File: src/rtl/pc_sequencer_if.sv
// pc_sequencer_if: control/status bundle between the core datapath and the PC sequencer.
// master = control/ALU side driving requests, slave = the sequencer.
interface pc_sequencer_if #(
    parameter int PC_W    = 8,
    parameter int CAUSE_W = 4
);
    logic               PCS_load;
    logic [PC_W-1:0]    PCS_load_val;
    logic               PCS_stall;
    logic               PCS_branch_taken;
    logic [PC_W-1:0]    PCS_branch_off;
    logic               PCS_jump;
    logic [PC_W-1:0]    PCS_jump_target;
    logic               PCS_eret;
    logic               PCS_exc_req;
    logic [CAUSE_W-1:0] PCS_exc_cause;
    logic [PC_W-1:0]    PCS_pc;
    logic [PC_W-1:0]    PCS_epc;
    logic [CAUSE_W-1:0] PCS_cause;
    logic               PCS_exl;
    logic               PCS_valid;
    logic               PCS_kill;
    logic [1:0]         PCS_state;
    logic [31:0]        PCS_retired;

    modport master (
        output PCS_load, PCS_load_val, PCS_stall, PCS_branch_taken, PCS_branch_off,
               PCS_jump, PCS_jump_target, PCS_eret, PCS_exc_req, PCS_exc_cause,
        input  PCS_pc, PCS_epc, PCS_cause, PCS_exl, PCS_valid, PCS_kill,
               PCS_state, PCS_retired
    );

    modport slave (
        input  PCS_load, PCS_load_val, PCS_stall, PCS_branch_taken, PCS_branch_off,
               PCS_jump, PCS_jump_target, PCS_eret, PCS_exc_req, PCS_exc_cause,
        output PCS_pc, PCS_epc, PCS_cause, PCS_exl, PCS_valid, PCS_kill,
               PCS_state, PCS_retired
    );
endinterface

File: src/rtl/pc_sequencer.sv
// pc_sequencer: program counter, EPC/cause capture, nested-exception halt,
// exception return and a one-cycle trap-dispatch bubble.
// Optional feature macro: PCS_RETIRE_CNT_EN builds a 32-bit retired-instruction
// counter; without it PCS_retired is tied to zero.
module pc_sequencer #(
    parameter int              PC_W        = 8,
    parameter int              INSTR_BYTES = 4,
    parameter logic [PC_W-1:0] RESET_PC    = '0,
    parameter logic [PC_W-1:0] EXC_VECTOR  = PC_W'('h80),
    parameter int              CAUSE_W     = 4
) (
    input  logic          SYS_clk,
    input  logic          SYS_reset_n,
    pc_sequencer_if.slave pcs
);
    localparam int SH = $clog2(INSTR_BYTES);

    typedef enum logic [1:0] {
        S_RUN  = 2'd0,
        S_TRAP = 2'd1,
        S_HALT = 2'd2
    } state_e;

    state_e             state_q;
    logic [PC_W-1:0]    pc_q;
    logic [PC_W-1:0]    epc_q;
    logic [CAUSE_W-1:0] cause_q;
    logic               exl_q;

    logic               valid;
    logic               kill;
    logic [PC_W-1:0]    seq_pc_d;
    logic [PC_W-1:0]    br_pc_d;

    // Only RUN presents an executable instruction; a faulting one is killed in-cycle.
    assign valid    = (state_q == S_RUN);
    assign kill     = valid & pcs.PCS_exc_req;
    // Branch offset counts instructions, so scale it to bytes; all sums wrap at PC_W.
    assign seq_pc_d = pc_q + PC_W'(INSTR_BYTES);
    assign br_pc_d  = seq_pc_d + (pcs.PCS_branch_off << SH);

    // Sequencer FSM: load overrides everything in every state, then per-state rules.
    always_ff @(posedge SYS_clk or negedge SYS_reset_n) begin
        if (!SYS_reset_n) begin
            state_q <= S_RUN;
            pc_q    <= RESET_PC;
            epc_q   <= '0;
            cause_q <= '0;
            exl_q   <= 1'b0;
        end else if (pcs.PCS_load) begin
            pc_q    <= pcs.PCS_load_val;
            exl_q   <= 1'b0;
            state_q <= S_RUN;
        end else begin
            case (state_q)
                S_RUN: begin
                    if (pcs.PCS_exc_req && !exl_q) begin
                        epc_q   <= pc_q;
                        cause_q <= pcs.PCS_exc_cause;
                        exl_q   <= 1'b1;
                        pc_q    <= EXC_VECTOR;
                        state_q <= S_TRAP;
                    end else if (pcs.PCS_exc_req) begin
                        // Fault inside the handler: record why and freeze.
                        cause_q <= pcs.PCS_exc_cause;
                        state_q <= S_HALT;
                    end else if (pcs.PCS_stall) begin
                        pc_q <= pc_q;
                    end else if (pcs.PCS_eret && exl_q) begin
                        pc_q  <= epc_q;
                        exl_q <= 1'b0;
                    end else if (pcs.PCS_jump) begin
                        pc_q <= pcs.PCS_jump_target;
                    end else if (pcs.PCS_branch_taken) begin
                        pc_q <= br_pc_d;
                    end else begin
                        pc_q <= seq_pc_d;
                    end
                end
                // Flush bubble: vector is fetched but not executed this cycle.
                S_TRAP:  state_q <= S_RUN;
                S_HALT:  state_q <= S_HALT;
                default: state_q <= S_RUN;
            endcase
        end
    end

`ifdef PCS_RETIRE_CNT_EN
    logic [31:0] retired_q;
    logic        retire;

    assign retire = valid & ~pcs.PCS_stall & ~kill;

    // Retired-instruction counter; wraps silently and is untouched by load.
    always_ff @(posedge SYS_clk or negedge SYS_reset_n) begin
        if (!SYS_reset_n)
            retired_q <= '0;
        else if (retire)
            retired_q <= retired_q + 32'd1;
    end

    assign pcs.PCS_retired = retired_q;
`else
    assign pcs.PCS_retired = '0;
`endif

    assign pcs.PCS_pc    = pc_q;
    assign pcs.PCS_epc   = epc_q;
    assign pcs.PCS_cause = cause_q;
    assign pcs.PCS_exl   = exl_q;
    assign pcs.PCS_valid = valid;
    assign pcs.PCS_kill  = kill;
    assign pcs.PCS_state = state_q;
endmodule

File: src/flat_wrapper.sv
// flat-port wrapper written by rule: the top's interface ports become plain ports
module pc_sequencer_flat 
#(
    parameter int              PC_W        = 8,
    parameter int              INSTR_BYTES = 4,
    parameter logic [PC_W-1:0] RESET_PC    = '0,
    parameter logic [PC_W-1:0] EXC_VECTOR  = PC_W'('h80),
    parameter int              CAUSE_W     = 4
)
  (SYS_clk, SYS_reset_n, pcs_PCS_load, pcs_PCS_load_val, pcs_PCS_stall, pcs_PCS_branch_taken, pcs_PCS_branch_off, pcs_PCS_jump, pcs_PCS_jump_target, pcs_PCS_eret, pcs_PCS_exc_req, pcs_PCS_exc_cause, pcs_PCS_pc, pcs_PCS_epc, pcs_PCS_cause, pcs_PCS_exl, pcs_PCS_valid, pcs_PCS_kill, pcs_PCS_state, pcs_PCS_retired);
  pc_sequencer_if #(.PC_W(PC_W), .CAUSE_W(CAUSE_W)) pcs_i ();
  input  logic SYS_clk;
  input  logic SYS_reset_n;
  input wire logic [$bits(pcs_i.PCS_load)-1:0] pcs_PCS_load;
  input wire logic [$bits(pcs_i.PCS_load_val)-1:0] pcs_PCS_load_val;
  input wire logic [$bits(pcs_i.PCS_stall)-1:0] pcs_PCS_stall;
  input wire logic [$bits(pcs_i.PCS_branch_taken)-1:0] pcs_PCS_branch_taken;
  input wire logic [$bits(pcs_i.PCS_branch_off)-1:0] pcs_PCS_branch_off;
  input wire logic [$bits(pcs_i.PCS_jump)-1:0] pcs_PCS_jump;
  input wire logic [$bits(pcs_i.PCS_jump_target)-1:0] pcs_PCS_jump_target;
  input wire logic [$bits(pcs_i.PCS_eret)-1:0] pcs_PCS_eret;
  input wire logic [$bits(pcs_i.PCS_exc_req)-1:0] pcs_PCS_exc_req;
  input wire logic [$bits(pcs_i.PCS_exc_cause)-1:0] pcs_PCS_exc_cause;
  output wire logic [$bits(pcs_i.PCS_pc)-1:0] pcs_PCS_pc;
  output wire logic [$bits(pcs_i.PCS_epc)-1:0] pcs_PCS_epc;
  output wire logic [$bits(pcs_i.PCS_cause)-1:0] pcs_PCS_cause;
  output wire logic [$bits(pcs_i.PCS_exl)-1:0] pcs_PCS_exl;
  output wire logic [$bits(pcs_i.PCS_valid)-1:0] pcs_PCS_valid;
  output wire logic [$bits(pcs_i.PCS_kill)-1:0] pcs_PCS_kill;
  output wire logic [$bits(pcs_i.PCS_state)-1:0] pcs_PCS_state;
  output wire logic [$bits(pcs_i.PCS_retired)-1:0] pcs_PCS_retired;
  assign pcs_i.PCS_load = pcs_PCS_load;
  assign pcs_i.PCS_load_val = pcs_PCS_load_val;
  assign pcs_i.PCS_stall = pcs_PCS_stall;
  assign pcs_i.PCS_branch_taken = pcs_PCS_branch_taken;
  assign pcs_i.PCS_branch_off = pcs_PCS_branch_off;
  assign pcs_i.PCS_jump = pcs_PCS_jump;
  assign pcs_i.PCS_jump_target = pcs_PCS_jump_target;
  assign pcs_i.PCS_eret = pcs_PCS_eret;
  assign pcs_i.PCS_exc_req = pcs_PCS_exc_req;
  assign pcs_i.PCS_exc_cause = pcs_PCS_exc_cause;
  assign pcs_PCS_pc = pcs_i.PCS_pc;
  assign pcs_PCS_epc = pcs_i.PCS_epc;
  assign pcs_PCS_cause = pcs_i.PCS_cause;
  assign pcs_PCS_exl = pcs_i.PCS_exl;
  assign pcs_PCS_valid = pcs_i.PCS_valid;
  assign pcs_PCS_kill = pcs_i.PCS_kill;
  assign pcs_PCS_state = pcs_i.PCS_state;
  assign pcs_PCS_retired = pcs_i.PCS_retired;
  pc_sequencer #(.PC_W(PC_W), .INSTR_BYTES(INSTR_BYTES), .RESET_PC(RESET_PC), .EXC_VECTOR(EXC_VECTOR), .CAUSE_W(CAUSE_W)) u_core (.SYS_clk(SYS_clk), .SYS_reset_n(SYS_reset_n), .pcs(pcs_i));
endmodule
File: config.mk
export PLATFORM = ihp-sg13g2
export DESIGN_NAME = pc_sequencer_flat
export DESIGN_NICKNAME = d
export VERILOG_FILES = /design/src/rtl/pc_sequencer_if.sv /design/src/rtl/pc_sequencer.sv /design/src/flat_wrapper.sv
export SDC_FILE = /design/constraint.sdc
export NUM_CORES = 1
export LEC_CHECK = 0
export BUFFER_PORTS_ARGS = -buffer_cell sg13g2_buf_2
export CORE_MARGIN = 25
export CORE_UTILIZATION = 52
export CTS_CLUSTER_SIZE = 7
export DETAILED_ROUTE_END_ITERATION = 7
export PLACE_DENSITY = 0.87
export SLEW_MARGIN = 20
export SYNTH_ARGS = -nofsm -noshare
export SYNTH_HDL_FRONTEND = slang
export SYNTH_SLANG_ARGS = --single-unit
export TNS_END_PERCENT = 1
File: constraint.sdc
create_clock -name SYS_clk -period 2.68 [get_ports SYS_clk]
set_input_delay 0.268 -clock SYS_clk [delete_from_list [all_inputs] [get_ports SYS_clk]]
set_output_delay 0.268 -clock SYS_clk [all_outputs]
set_load 0.005 [all_outputs]
# Word-level counts from Yosys, hierarchy flattened
# Cells that the tools add are included.
# word_totals
ff_bits,23
inputBits,36
out_inout_bits,57
# op_classes
n_reduce_logical,11
addsub,2
n_mux,20
n_bitwise,2
eq_ne,4
# ops
op,count
8-bit two-way mux,8
3-bit AND reduction,3
8-bit by 3-bit adder with 8-bit output (second input constant),1
8-bit adder,1
4-bit two-way mux,2
1-bit two-way mux,6
2-bit two-way mux,3
3-bit by 2-bit != test with 1-bit output (second input constant),2
4-bit != test (second input constant),1
2-bit case mux with 2 select lines,1
4-bit AND reduction,1
2-bit nonzero test,2
3-bit nonzero test,1
2-bit == test (second input constant),1
1-bit logical AND,2
2-bit logical NOT,1
1-bit bitwise AND,1
1-bit logical NOT,1
1-bit inverter,1

# Longest topological paths before layout
# Gate-level depths: netlist (run 1).
# logic_depth
word_depth,10
mapped_depth,9
ltp_nobuf,7

# Worst setup path before layout (run 1)
# No wires, ideal clock.
# synth_path
path_kind,register to register
startpoint,register u_core.pc_q[2] (netlist: u_core.pcs.PCS_pc[2])
endpoint,register u_core.pc_q[6] (netlist: u_core.pcs.PCS_pc[6])
setup_ps,129
arrival_ps,1283
stages_incl_launch_ff,9
n_path_buf,1
setup_slack_ps,1268
cell_sequence,dfrbpq_1 buf_16 o21ai_1 a221oi_1 a21oi_1 o21ai_1 mux2_1 mux2_1 nor3_1
# synth_via
elab_chain_cells,10
# synth_lines
element,line_no,rtl
start: declaration,pc_sequencer.sv:25,logic [PC_W-1:0] pc_q;
start signal: assignment,pc_sequencer.sv:51,pc_q <= pcs.PCS_load_val;
start signal: assignment,pc_sequencer.sv:68,pc_q <= pc_q;
start signal: assignment,pc_sequencer.sv:70,pc_q <= epc_q;
8-bit by 3-bit adder with 8-bit output *,pc_sequencer.sv:39,assign seq_pc_d = pc_q + PC_W'(INSTR_BYTES);
8-bit adder,pc_sequencer.sv:40,assign br_pc_d = seq_pc_d + (pcs.PCS_branch_off << SH);
8-bit two-way mux *,pc_sequencer.sv:74,end else if (pcs.PCS_branch_taken) begin
8-bit two-way mux *,pc_sequencer.sv:72,end else if (pcs.PCS_jump) begin
8-bit two-way mux *,pc_sequencer.sv:69,end else if (pcs.PCS_eret && exl_q) begin
8-bit two-way mux *,pc_sequencer.sv:67,end else if (pcs.PCS_stall) begin
8-bit two-way mux *,pc_sequencer.sv:63,end else if (pcs.PCS_exc_req) begin
8-bit two-way mux *,pc_sequencer.sv:57,if (pcs.PCS_exc_req && !exl_q) begin
8-bit two-way mux *,pc_sequencer.sv:55,case (state_q)
8-bit two-way mux *,pc_sequencer.sv:50,end else if (pcs.PCS_load) begin
# Mark *: on every way between the ends. The rest lies on a longest branch, timed or not. The select of a mux whose other input is x is not followed.
# A chain may end at the register's enable or synchronous reset.

# Final worst setup path (run 1)
# Ends and elaborated chain as after synthesis.

==> results.txt, run 1 <==
The synthesized area divided by synthesized cell count came out at 14.2 um^2. The arrival time at the worst endpoint came out at 1.60 ns. The cell count after placement is 278. The number of buffers inserted for hold repair after clock tree synthesis came out at 0. The slew at the pin closest to its max-slew limit came out at 0.375 ns. The share of synthesized area in the top cell type comes to 36.3%. The final cell count without fillers is 284. The starting density of the core came out at 53.5%.

After synthesis, flip-flops and latches occupy 36.3% of the total area. The detail-routed net length per standard cell is 26.2 um. The capture point of the worst path is u_core.pcs.PCS_pc[6]. The reg-to-reg setup timing slack is 1.14 ns.

The combined area of the multi-input logic cells came out at 1540 um^2. The worst register-to-register path begins at u_core.pcs.PCS_pc[2]. The final-report setup violation count is 0.

The first global-routing pass estimated 10700 um of wire. The analysis attributes to cell leakage a power of 0.150 uW. The site row count came out at 20. The growth of design area from synthesis to finish is 17.7%. In this run, distinct cell masters in the synthesized netlist total 31. Counting instances in the post-synthesis netlist gives the leading cell types as 38 x buf_1, 23 x dfrbpq_1, 18 x nor2_1.

The number of antenna violations at the first check in global routing came out at 0. TritonCTS built the clock tree. The run finished with clean final reports. Of the available clock period, the critical path in the final layout requires 57.4%. Across the whole layout, storage elements account for 1130 um^2. The region available for standard cell placement spans 5810 um^2.

The vias per cell is 5.44. The detailed router finished its first iteration with 83 violations. Setup repair after global routing left no endpoint under its margin.

The final layout contains routed wiring with a total length of 7440 um. For this run the aggregate overflow at the end of global routing stands at 0. The tree is rooted in a buf_4. The synthesized flop and latch total is 23.

The worst-case IR drop observed on VDD is 6.43 mV. The max-slew violation total from the final report came to 0. The filler cells instantiated in the layout total 325.

The post-synthesis cell count is 219. The number of maximum-capacitance violations is 0. Along the worst path, the maximum fanout reaches 8. The required time reported for the critical path endpoint came out at 2.74 ns. At the end of the flow, the number of nets in the layout was 321.

The worst register-to-register path ends at u_core.pcs.PCS_pc[6]. For this floorplan the total number of well-tap instances is 0. The ratio of cells with drive above 1 in the final layout is 24.3%.

The dominant cell type by area after synthesis is dfrbpq_1. Summing over every cut layer, the via total after detailed routing is 1546. Global routing used 6.10% of the available tracks.

Ranked by total cell area, the synthesized netlist is headed by dfrbpq_1 36%, mux2_1 9.9%, buf_1 8.9%. The final number of hold-violating endpoints came out at 0. The category of the worst setup path launch point is a flop. The most used flip-flop cell after synthesis is dfrbpq_1. The post-route antenna net violation count came out at 0. The sum of net half-perimeters after detailed placement is 6490 um. The power density normalized to cell area came out at 333 nW/um^2. The min-delay analysis places its worst path in the category primary input to flop. The count of warnings emitted by yosys came out at 1. The minimum hold slack came out at 0.265 ns. The post-CTS clock slew at the launch and capture registers of the worst setup and hold paths is 0.05 ns. The worst path in the final design needs a cycle of 1.54 ns, including I/O delays and setup. The clock passes through at most 2 buffers.

The count of boundary I/O pins is 93. The number of max-fanout violations in the final report is 0. The depth of the worst register-to-register path came out at 7. The via count of the first global-routing pass came out at 1558. The CTS buffer count came out at 5. The number of setup buffers added after CTS is 0.

The worst relative slew slack is 85.0%. The startpoint of the worst setup timing path is u_core.pcs.PCS_pc[2]. The overall power of the completed layout is 1220 uW.

The H-tree level count came out at 2. The antenna diode count came out at 0. Gates resized during post-CTS repair numbered 0. At the later pin of the worst-skew pair, clock insertion delay measures 0.19 ns.

At the end of routability-driven placement, the weighted congestion stood at 0.553. By instance count, the leading cell after synthesis is buf_1. After detailed routing, the number of remaining DRC violations is 0.

The width of the chip is 127 um. For the final database, setup skew stands at 0.00696 ns. The number of sinks handled by clock tree synthesis is 23. The pin count of the biggest net entering global routing is 9.

Based on the critical path, the design can be clocked at up to 650 MHz. The mapped cell area is 3100 um^2. The floorplan step defined a die boundary enclosing 16200 um^2. The worst setup path is captured at a flop.

The die is 127 um tall. The summed negative setup slack over all endpoints came out at 0 ns. The iteration count of the initial detailed-routing pass is 4. The start-to-end type of the worst setup path is flop to flop.

The count of buffers from port buffering is 58.
## critical path, stage by stage (launching register included)
cell and delay (ns):
dfrbpq_1 0.27, o21ai_1 0.12, a221oi_1 0.35, a21oi_1 0.14, o21ai_1 0.13, mux2_1 0.19, mux2_1 0.13, nor3_1 0.09
## through the flow
step | setup WS, ns | util [%] | area [um^2]
after CTS | 1.17 | 62.9 | 3650
after global placement | 1.13 | 61.6 | 3580
after global routing | 1.03 | 62.9 | 3650
after detailed placement | 1.12 | 61.6 | 3580
final | 1.14 | 62.9 | 3650
after floorplan | 1.27 | - | 3330
## state kept, by name (all words and copies together) (netlist names)
| signal | cells |
|---|---|
| u_core.pcs.PCS_state | 2 |
| u_core.pcs.PCS_cause | 4 |
| u_core.pcs.PCS_epc | 8 |
| u_core.pcs.PCS_pc | 8 |
| u_core.pcs.PCS_exl | 1 |
## worst min path at each step
stage	start	to	cells past startpoint	slack, ns
finish	pcs_PCS_exc_cause[0]	u_core.pcs.PCS_cause[0]	2	0.26
global route	pcs_PCS_exc_cause[0]	u_core.pcs.PCS_cause[0]	2	0.25
CTS	pcs_PCS_exc_cause[0]	u_core.pcs.PCS_cause[0]	2	0.26
detailed placement	u_core.pcs.PCS_state[0]	u_core.pcs.PCS_state[1]	1	0.27
global placement	u_core.pcs.PCS_state[0]	u_core.pcs.PCS_state[1]	1	0.25
floorplan	u_core.pcs.PCS_state[0]	u_core.pcs.PCS_state[1]	1	0.25
## logic make-up after synthesis
group                  Yosys count  synth area share, %
AO/OA/AOI/OAI                   44                 14.4
XOR/XNOR                         8                 3.74
buffers and inverters           54                 13.9
flip-flops                      23                 36.3
multiplexers                    20                 11.9
other                            1                0.234
AND/OR/NAND/NOR                 69                 19.6
## cells in the final DEF, fill, tap and decap left out, types with 2 or more instances in the layout
cell      instances
a21o_1            2
a21oi_1          13
a221oi_1          5
a22oi_1           8
and2_1            3
and3_1            4
buf_1            11
buf_2            58
buf_4             5
dfrbpq_1         23
inv_1            14
mux2_1           17
mux2_2            3
nand2_1          17
nand2b_1          4
nand3_1           2
nand4_1           3
nor2_1           18
nor2b_1           6
nor3_1            5
nor3_2            2
o21ai_1          16
tielo            32
xnor2_1           5
xor2_1            3
## routing by layer
| metal | share of wire, % | wire (um) | GRT usage, % |
|---|---|---|---|
| Metal5 | 0 | 0 | 0 |
| Metal3 | 43 | 3170 | 9.37 |
| Metal4 | 3.4 | 250 | 0 |
| Metal2 | 54 | 4020 | 15.8 |
## report_power, final
part | switching (uW) | total [uW] | internal [uW]
clock | 72.2 | 142 | 69.9
sequential | 67.8 | 678 | 610
combinational | 183 | 398 | 215
total | 323 | 1220 | 896
## area by class of cell
type                    instances  area share, %
clock buffers                   5           1.99
repair buffers                 69           16.6
inverters                      13           1.94
flip-flops and latches         23           30.8
multi-input cells             141           42.2
tie cells                      32           6.36
clock inverters                 1          0.149
Note: power is estimated with default switching activity, not from simulation.
==> inputs of run 2 (changes only) <==
CORE_UTILIZATION = 49   (was 52)
PLACE_DENSITY = 0.83   (was 0.87)
clock period = 1.6 ns   (was 2.68 ns; I/O delays follow)
==> run 2 against run 1 <==
  * Sequential share of layout area shrank 0.48 points
  * Global-route usage is essentially flat
  * Critical path depth grew 2
  * Largest power group unchanged
==> results.txt, run 2 (same netlist as run 1, synthesis figures left out) <==
The run finished with clean final reports. The combinational share of power came out at 34.1% (+1.4 points). The post-CTS clock slew at the launch and capture registers of the worst setup and hold paths came out at 0.05 ns (about the same). The number of cells upsized or downsized after cts was 0 (unchanged).

The least setup slack across all paths after layout is 0.167 ns (-0.974 ns). The width of the chip came out at 130 um (+1.8%). The final number of hold-violating endpoints is 0 (unchanged). The power share of the clock group was 11.6% (about the same). The summed negative setup slack over all endpoints is 0 ns (unchanged). The iteration count of the initial detailed-routing pass is 4 (unchanged). The wire length of the first global-routing pass came to 11300 um (+6.1%). Setup repair after global routing left no endpoint under its margin. The sum of net half-perimeters after detailed placement came out at 6550 um (+1.0%). The final-report setup violation count came to 0 (unchanged). In this run the clock root is driven by a buf_4. The die footprint came out at 16800 um^2 (+3.7%).

The highest fanout seen on the critical path is 5 (-3). The clock period minus final worst setup slack came out at 1.43 ns (-0.106 ns). The switching power share of the total came out at 26.5% (+0.047 points). The required time reported for the critical path endpoint came out at 1.68 ns (-1.06 ns). The kind of cell with the highest combined delay along the critical path is compound AO/OA/AOI/OAI gates.

The growth of design area from synthesis to finish came out at 19.6%. The final layout net count came out at 329 (+2.5%). The detail-routed net length per standard cell came out at 25.9 um (-0.92%). The path category of the worst min-delay check is primary input to async pin. The setup path with the least slack is of type flop to flop. The count of boundary I/O pins is 93 (unchanged). The power density normalized to cell area is 555 nW/um^2 (+66%). The slowest stage of the critical path belongs to the cell dfrbpq_1. The via count of the first global-routing pass came out at 1705 (+9.4%). The worst vdd rail ir drop is 4.50 mV (-30%). The final worst-path cycle share is 89.6% (+32 points). The number of antenna violations at the first check in global routing came out at 0 (unchanged). The number of maximum-capacitance violations was 0 (unchanged). The leftover overflow at the end of global routing came out at 0 (unchanged). The worst relative slew slack is 89.9% (+4.9 points). The number of max-fanout violations in the final report is 0 (unchanged). The cell internal power dissipation is 1510 uW (+69%). The most frequent standard cell in the layout excluding fill and tap cells is buf_2.

The post-route DRC violation count came out at 0 (unchanged). The standard cell core area came out at 5950 um^2 (+2.5%). The worst clock skew is 0.00711 ns (+0.000141 ns). The sum of routed wire length over all layers came out at 7580 um (+1.9%). The H-tree level count is 2 (unchanged). The later-pin clock latency in the skew report is 0.19 ns (about the same). The detailed-route via count came out at 1581 (+2.3%).

The highest achievable clock rate came out at 698 MHz (+7.4%). The maximum buffer depth of the clock tree was 2 (unchanged). The vias per cell came out at 5.41 (-0.54%). The category of the worst setup path launch point is a flop. The cell that appears most often on the critical path is buf_1. The post-placement setup slack is 0.182 ns (-0.934 ns). The number of buffers inserted for hold repair after clock tree synthesis was 0 (unchanged). The total routed wire length on the Metal2 layer came out at 4160 um (+3.5%). The longest individual stage delay on the worst path is 0.21 ns (-0.14 ns). The routed length on Metal4 is 184 um (-26%). In the layout the commonest cells are 58 x buf_2, 32 x tielo, 23 x dfrbpq_1, 19 x buf_1, 18 x nor2_1. The worst path buffer plus inverter count is 2 (+2).

The post-CTS setup repair buffer count came out at 0 (unchanged). The CTS buffer count came out at 5 (unchanged). The DRC violation total after the first TritonRoute iteration came out at 85 (+2.4%).

The switching power is 546 uW (+69%). The final estimated routing congestion in global placement was 0.562 (+1.6%). The arrival time at the worst endpoint came to 1.51 ns (-0.09 ns).

The site row count came to 20 (unchanged). The antenna diode count is 0 (unchanged). The critical path goes through buf_1 -> buf_1 -> o21ai_1 -> a221oi_1 -> xnor2_1 -> a21oi_1 -> nor4_1 -> nand2b_1 -> mux2_1.

The ratio of cells with drive above 1 in the final layout is 23.6% (-0.67 points). The slew at the pin closest to its max-slew limit is 0.253 ns (-0.122 ns). The vertical extent of the die is 130 um (+1.8%). The static leakage power came out at 0.159 uW (+6.4%). The post-route antenna net violation count is 0 (unchanged). The TritonCTS clock tree is done. The number of well-tap cells placed is 0 (unchanged).

The proportion of power drawn by flip-flops and latches came out at 54.3% (-1.3 points). The endpoint kind of the worst setup timing path is a flop. The count of buffers from port buffering came out at 58 (unchanged).

The number of sinks handled by clock tree synthesis came out at 23 (unchanged). The starting density of the core came out at 52.2% (-1.3 points). The max-slew violation total from the final report came out at 0 (unchanged).

The Metal3 wire length is 3230 um (+2.1%). The global router's overall resource usage came to 6.13% (+0.032 points). The pin count of the biggest net entering global routing was 9 (unchanged).
run 2: changes by cell type in the layout (fill, tap and decap cells not counted):
cell	previous run	this run
buf_1	11	19
run 2: final timing paths:
| kind | startpoint | end | slack [ns] | depth (start not counted) |
|---|---|---|---|---|
| max | u_core.pcs.PCS_pc[2] | u_core.pcs.PCS_pc[4] | 0.17 | 9 |
| min | SYS_reset_n | u_core.pcs.PCS_epc[5] | 0.17 | 1 |
| max reg2reg | u_core.pcs.PCS_pc[2] | u_core.pcs.PCS_pc[4] | 0.17 | 9 |
| min in group SYS_clk | pcs_PCS_exc_cause[3] | u_core.pcs.PCS_cause[3] | 0.17 | 2 |
| max in group asynchronous | SYS_reset_n | u_core.pcs.PCS_pc[2] | 1.13 | 2 |
| min reg2reg | u_core.pcs.PCS_state[0] | u_core.pcs.PCS_state[1] | 0.28 | 1 |
run 2: power by group through the flow:
stage	clock (uW)	combinational, uW	sequential (uW)
after global placement	0	684	1130
after CTS	242	705	1120
after detailed placement	0	700	1130
after global routing	265	780	1140
final	239	703	1120
after floorplan	0	454	1120
run 2: final cells by class:
class	instances	area [um^2]
flip-flops and latches	23	1130
tie cells	32	232
inverters	13	70.8
clock inverters	1	5.44
multi-input cells	141	1540
repair buffers	77	664
clock buffers	5	72.6
fillers	328	2240
run 2: layer usage:
metal	GRT usage, %	part of all wire, %	vias up
Metal1	-	-	848
Metal4	0.0852	2.4	0
Metal3	9.55	43	34
Metal5	0	0	-
Metal2	15.6	55	699
run 2: metrics by stage:
| stage | instance area (um^2) | utilization [%] | hold WS [ns] | total power, uW | instances |
|---|---|---|---|---|---|
| 3_5_place_dp | 3630 | 61.1 | 0.266 | 1830 | 286 |
| 4_1_cts | 3710 | 62.4 | 0.159 | 2070 | 292 |
| 5_1_grt | 3710 | 62.4 | 0.157 | 2190 | 292 |
| 6_report | 3710 | 62.4 | 0.167 | 2060 | 292 |
| 3_3_place_gp | 3630 | 61.1 | 0.262 | 1810 | 286 |
| 2_1_floorplan | 3330 | - | 0.254 | 1570 | 250 |
==> inputs of run 3 (changes only) <==
SETUP_SLACK_MARGIN = 0.4   (was unset)
==> run 3 against run 2 <==
  * Critical path depth down 1
  * Cell count up 2.7%
  * Design area up 2.9%
  * Count of clock-buffer cells in the layout up 2
  * Critical endpoint is now u_core.pcs.PCS_pc[7]
  * Via count up 0.76%
  * Sequential power about the same
  * Clock power up 7%
==> results.txt, run 3 (same netlist as run 1, synthesis figures left out) <==
The detail-routed net length per standard cell is 25.8 um (-0.59%). The power density normalized to cell area is 555 nW/um^2 (about the same). The start-to-end type of the worst setup path is flop to flop. The number of well-tap cells placed was 0 (unchanged). The maximum buffer depth of the clock tree came to 2 (unchanged).

The power share of the clock group is 12.0% (+0.4 points). The DRC violation total after the first TritonRoute iteration came out at 98 (+15%). STA classifies the critical path startpoint as a flop. The final-report setup violation count is 0 (unchanged). The post-route antenna net violation count came to 0 (unchanged). The final worst-path cycle share was 82.5% (-7.1 points). The final estimated routing congestion in global placement is 0.554 (-1.4%). The antenna diode count is 0 (unchanged). The endpoint kind of the worst setup timing path is a flop. The count of buffers from port buffering is 58 (unchanged). The post-CTS clock slew at the launch and capture registers of the worst setup and hold paths was 0.05 ns (about the same).

The switching power is 562 uW (+2.9%). The standard cell core area came out at 5950 um^2 (unchanged). The sum of routed wire length over all layers is 7740 um (+2.1%). The max-slew violation total from the final report is 0 (unchanged). The global routing usage on Metal2 came out at 16.2% (+0.54 points).

The final layout net count came to 335 (+1.8%). The switching power share of the total came out at 26.5% (about the same). The CTS buffer count is 5 (unchanged). Compared with the post-synthesis result, the final layout area differs by 23.0%. The post-route cell area is 3820 um^2 (+2.9%). In this run the most used layer during global routing was Metal2. The arrival time at the worst endpoint came out at 1.39 ns (-0.12 ns).

The count of boundary I/O pins was 93 (unchanged). The highest achievable clock rate came to 758 MHz (+8.6%). The later-pin clock latency in the skew report came out at 0.19 ns (about the same). The starting density of the core came to 52.2% (unchanged). The proportion of power drawn by flip-flops and latches is 53.0% (-1.3 points). The clock period minus final worst setup slack came to 1.32 ns (-0.113 ns).

The worst vdd rail ir drop came out at 12.8 mV (+180%). The post-route DRC violation count is 0 (unchanged). The pin count of the biggest net entering global routing was 9 (unchanged). The TritonCTS clock tree is done. The H-tree level count is 2 (unchanged). The required time reported for the critical path endpoint is 1.67 ns (about the same). The leftover overflow at the end of global routing is 0 (unchanged). The number of buffers inserted for hold repair after clock tree synthesis is 0 (unchanged). The detailed-route via count is 1593 (+0.76%). The flow ran to the end, and the final reports show no timing, DRC or antenna violations. The combinational share of power is 34.9% (+0.8 points). The min-delay analysis places its worst path in the category primary input to flop. The width of the chip is 130 um (unchanged).

The library cell used most frequently in the layout, excluding fill and tap cells, is buf_2. The final number of hold-violating endpoints is 0 (unchanged). The number of maximum-capacitance violations came out at 0 (unchanged). The number of antenna violations at the first check in global routing is 0 (unchanged). The static leakage power is 0.150 uW (-5.8%). The number of sinks handled by clock tree synthesis came out at 23 (unchanged). The site row count is 20 (unchanged). The buffer cell driving the clock tree root is buf_4. The worst relative slew slack was 90.7% (+0.74 points). The vias per cell is 5.31 (-1.9%). The worst clock skew was 0.00543 ns (-0.00168 ns). The post-detailed-placement cell area is 3620 um^2 (-0.35%). The slew at the pin closest to its max-slew limit is 0.234 ns (-0.0187 ns). The number of max-fanout violations in the final report is 0 (unchanged). The highest fanout seen on the critical path is 4 (-1). The summed negative setup slack over all endpoints came out at 0 ns (unchanged). The Metal4 routing resource usage after global routing is 0% (-0.085 points). The wire length of the first global-routing pass was 11600 um (+2.2%). The routing usage on Metal3 came out at 9.66% (+0.11 points).

The ratio of cells with drive above 1 in the final layout came to 26.3% (+2.7 points). The die footprint is 16800 um^2 (unchanged). Setup repair after global routing could not meet its margin everywhere. The sum of net half-perimeters after detailed placement is 6540 um (-0.21%).

The iteration count of the initial detailed-routing pass is 4 (unchanged). The vertical extent of the die came out at 130 um (unchanged). The via count of the first global-routing pass came to 1698 (-0.41%). Leaving out fill and tap cells, the most frequent cells in the layout are 61 x buf_2, 32 x tielo, 23 x buf_1, 21 x dfrbpq_1, 18 x nor2_1.

The global router's overall resource usage is 6.26% (+0.13 points). The cell internal power dissipation came to 1560 uW (+3.0%).
==> run 3: changes by cell type in the layout (fill, tap and decap cells not counted), moves of 2 or more <==
cell and delta:
dfrbpq_2 +2, dfrbpq_1 -2, buf_1 +4, buf_2 +3
==> run 3: power groups by stage <==
stage / clock (uW) / sequential, uW / combinational (uW)
after floorplan: 0 / 1120 / 454
after global placement: 0 / 1140 / 670
after global routing: 275 / 1150 / 826
after CTS: 256 / 1130 / 732
final: 255 / 1120 / 740
after detailed placement: 0 / 1140 / 687
==> run 3: final timing paths <==
path	start	endpoint	slack, ns	cells past startpoint
worst max-delay path	u_core.pcs.PCS_pc[2]	u_core.pcs.PCS_pc[7]	0.28	8
worst min-delay path	pcs_PCS_exc_cause[1]	u_core.pcs.PCS_cause[1]	0.16	2
worst max register to register	u_core.pcs.PCS_pc[2]	u_core.pcs.PCS_pc[7]	0.28	8
worst min register to register	u_core.pcs.PCS_state[0]	u_core.pcs.PCS_state[1]	0.28	1
max in group asynchronous	SYS_reset_n	u_core.pcs.PCS_state[1]	0.97	3
min in group asynchronous	SYS_reset_n	u_core.pcs.PCS_epc[0]	0.19	1
==> run 3: through the flow <==
| step | utilization (%) | cells | total power (uW) | worst slack [ns] | hold WS (ns) |
|---|---|---|---|---|---|
| after floorplan | - | 250 | 1580 | 0.225 | 0.254 |
| after global placement | 60.9 | 284 | 1810 | 0.195 | 0.259 |
| after detailed placement | 60.9 | 284 | 1830 | 0.148 | 0.269 |
| after CTS | 63.8 | 300 | 2110 | 0.308 | 0.157 |
| after global routing | 64.2 | 300 | 2250 | 0.180 | 0.152 |
| final | 64.2 | 300 | 2120 | 0.280 | 0.160 |
==> run 3: critical path: stages (launching register included) <==
cell and delay (ns):
dfrbpq_2 0.21, o21ai_1 0.09, a221oi_1 0.23, buf_2 0.15, and3_1 0.13, nor3_1 0.05
nor3_2 0.12, mux2_1 0.19, nand4_1 0.04
==> run 3: repair_timing <==
| item | CTS | global route |
|---|---|---|
| setup buffers | 8 | 0 |
| endpoints found under the setup margin | 9 | 13 |
| gates cloned | 0 | 0 |
| resized for setup | 7 | 3 |
| pin swaps | 3 | 5 |
==> run 3: cell type report <==
class,instances,area (um^2)
Clock buffer,7,87.1
Clock inverter,1,5.44
Fill cell,334,2130
Inverter,13,70.8
Multi-Input combinational cell,141,1560
Sequential cell,23,1130
Tie cell,32,232
Timing Repair Buffer,83,729
==> run 3: routing by layer <==
layer,vias to the layer above,wire (um)
Metal1,867,-
Metal2,711,4340
Metal3,15,3320
Metal4,0,76
Metal5,-,0
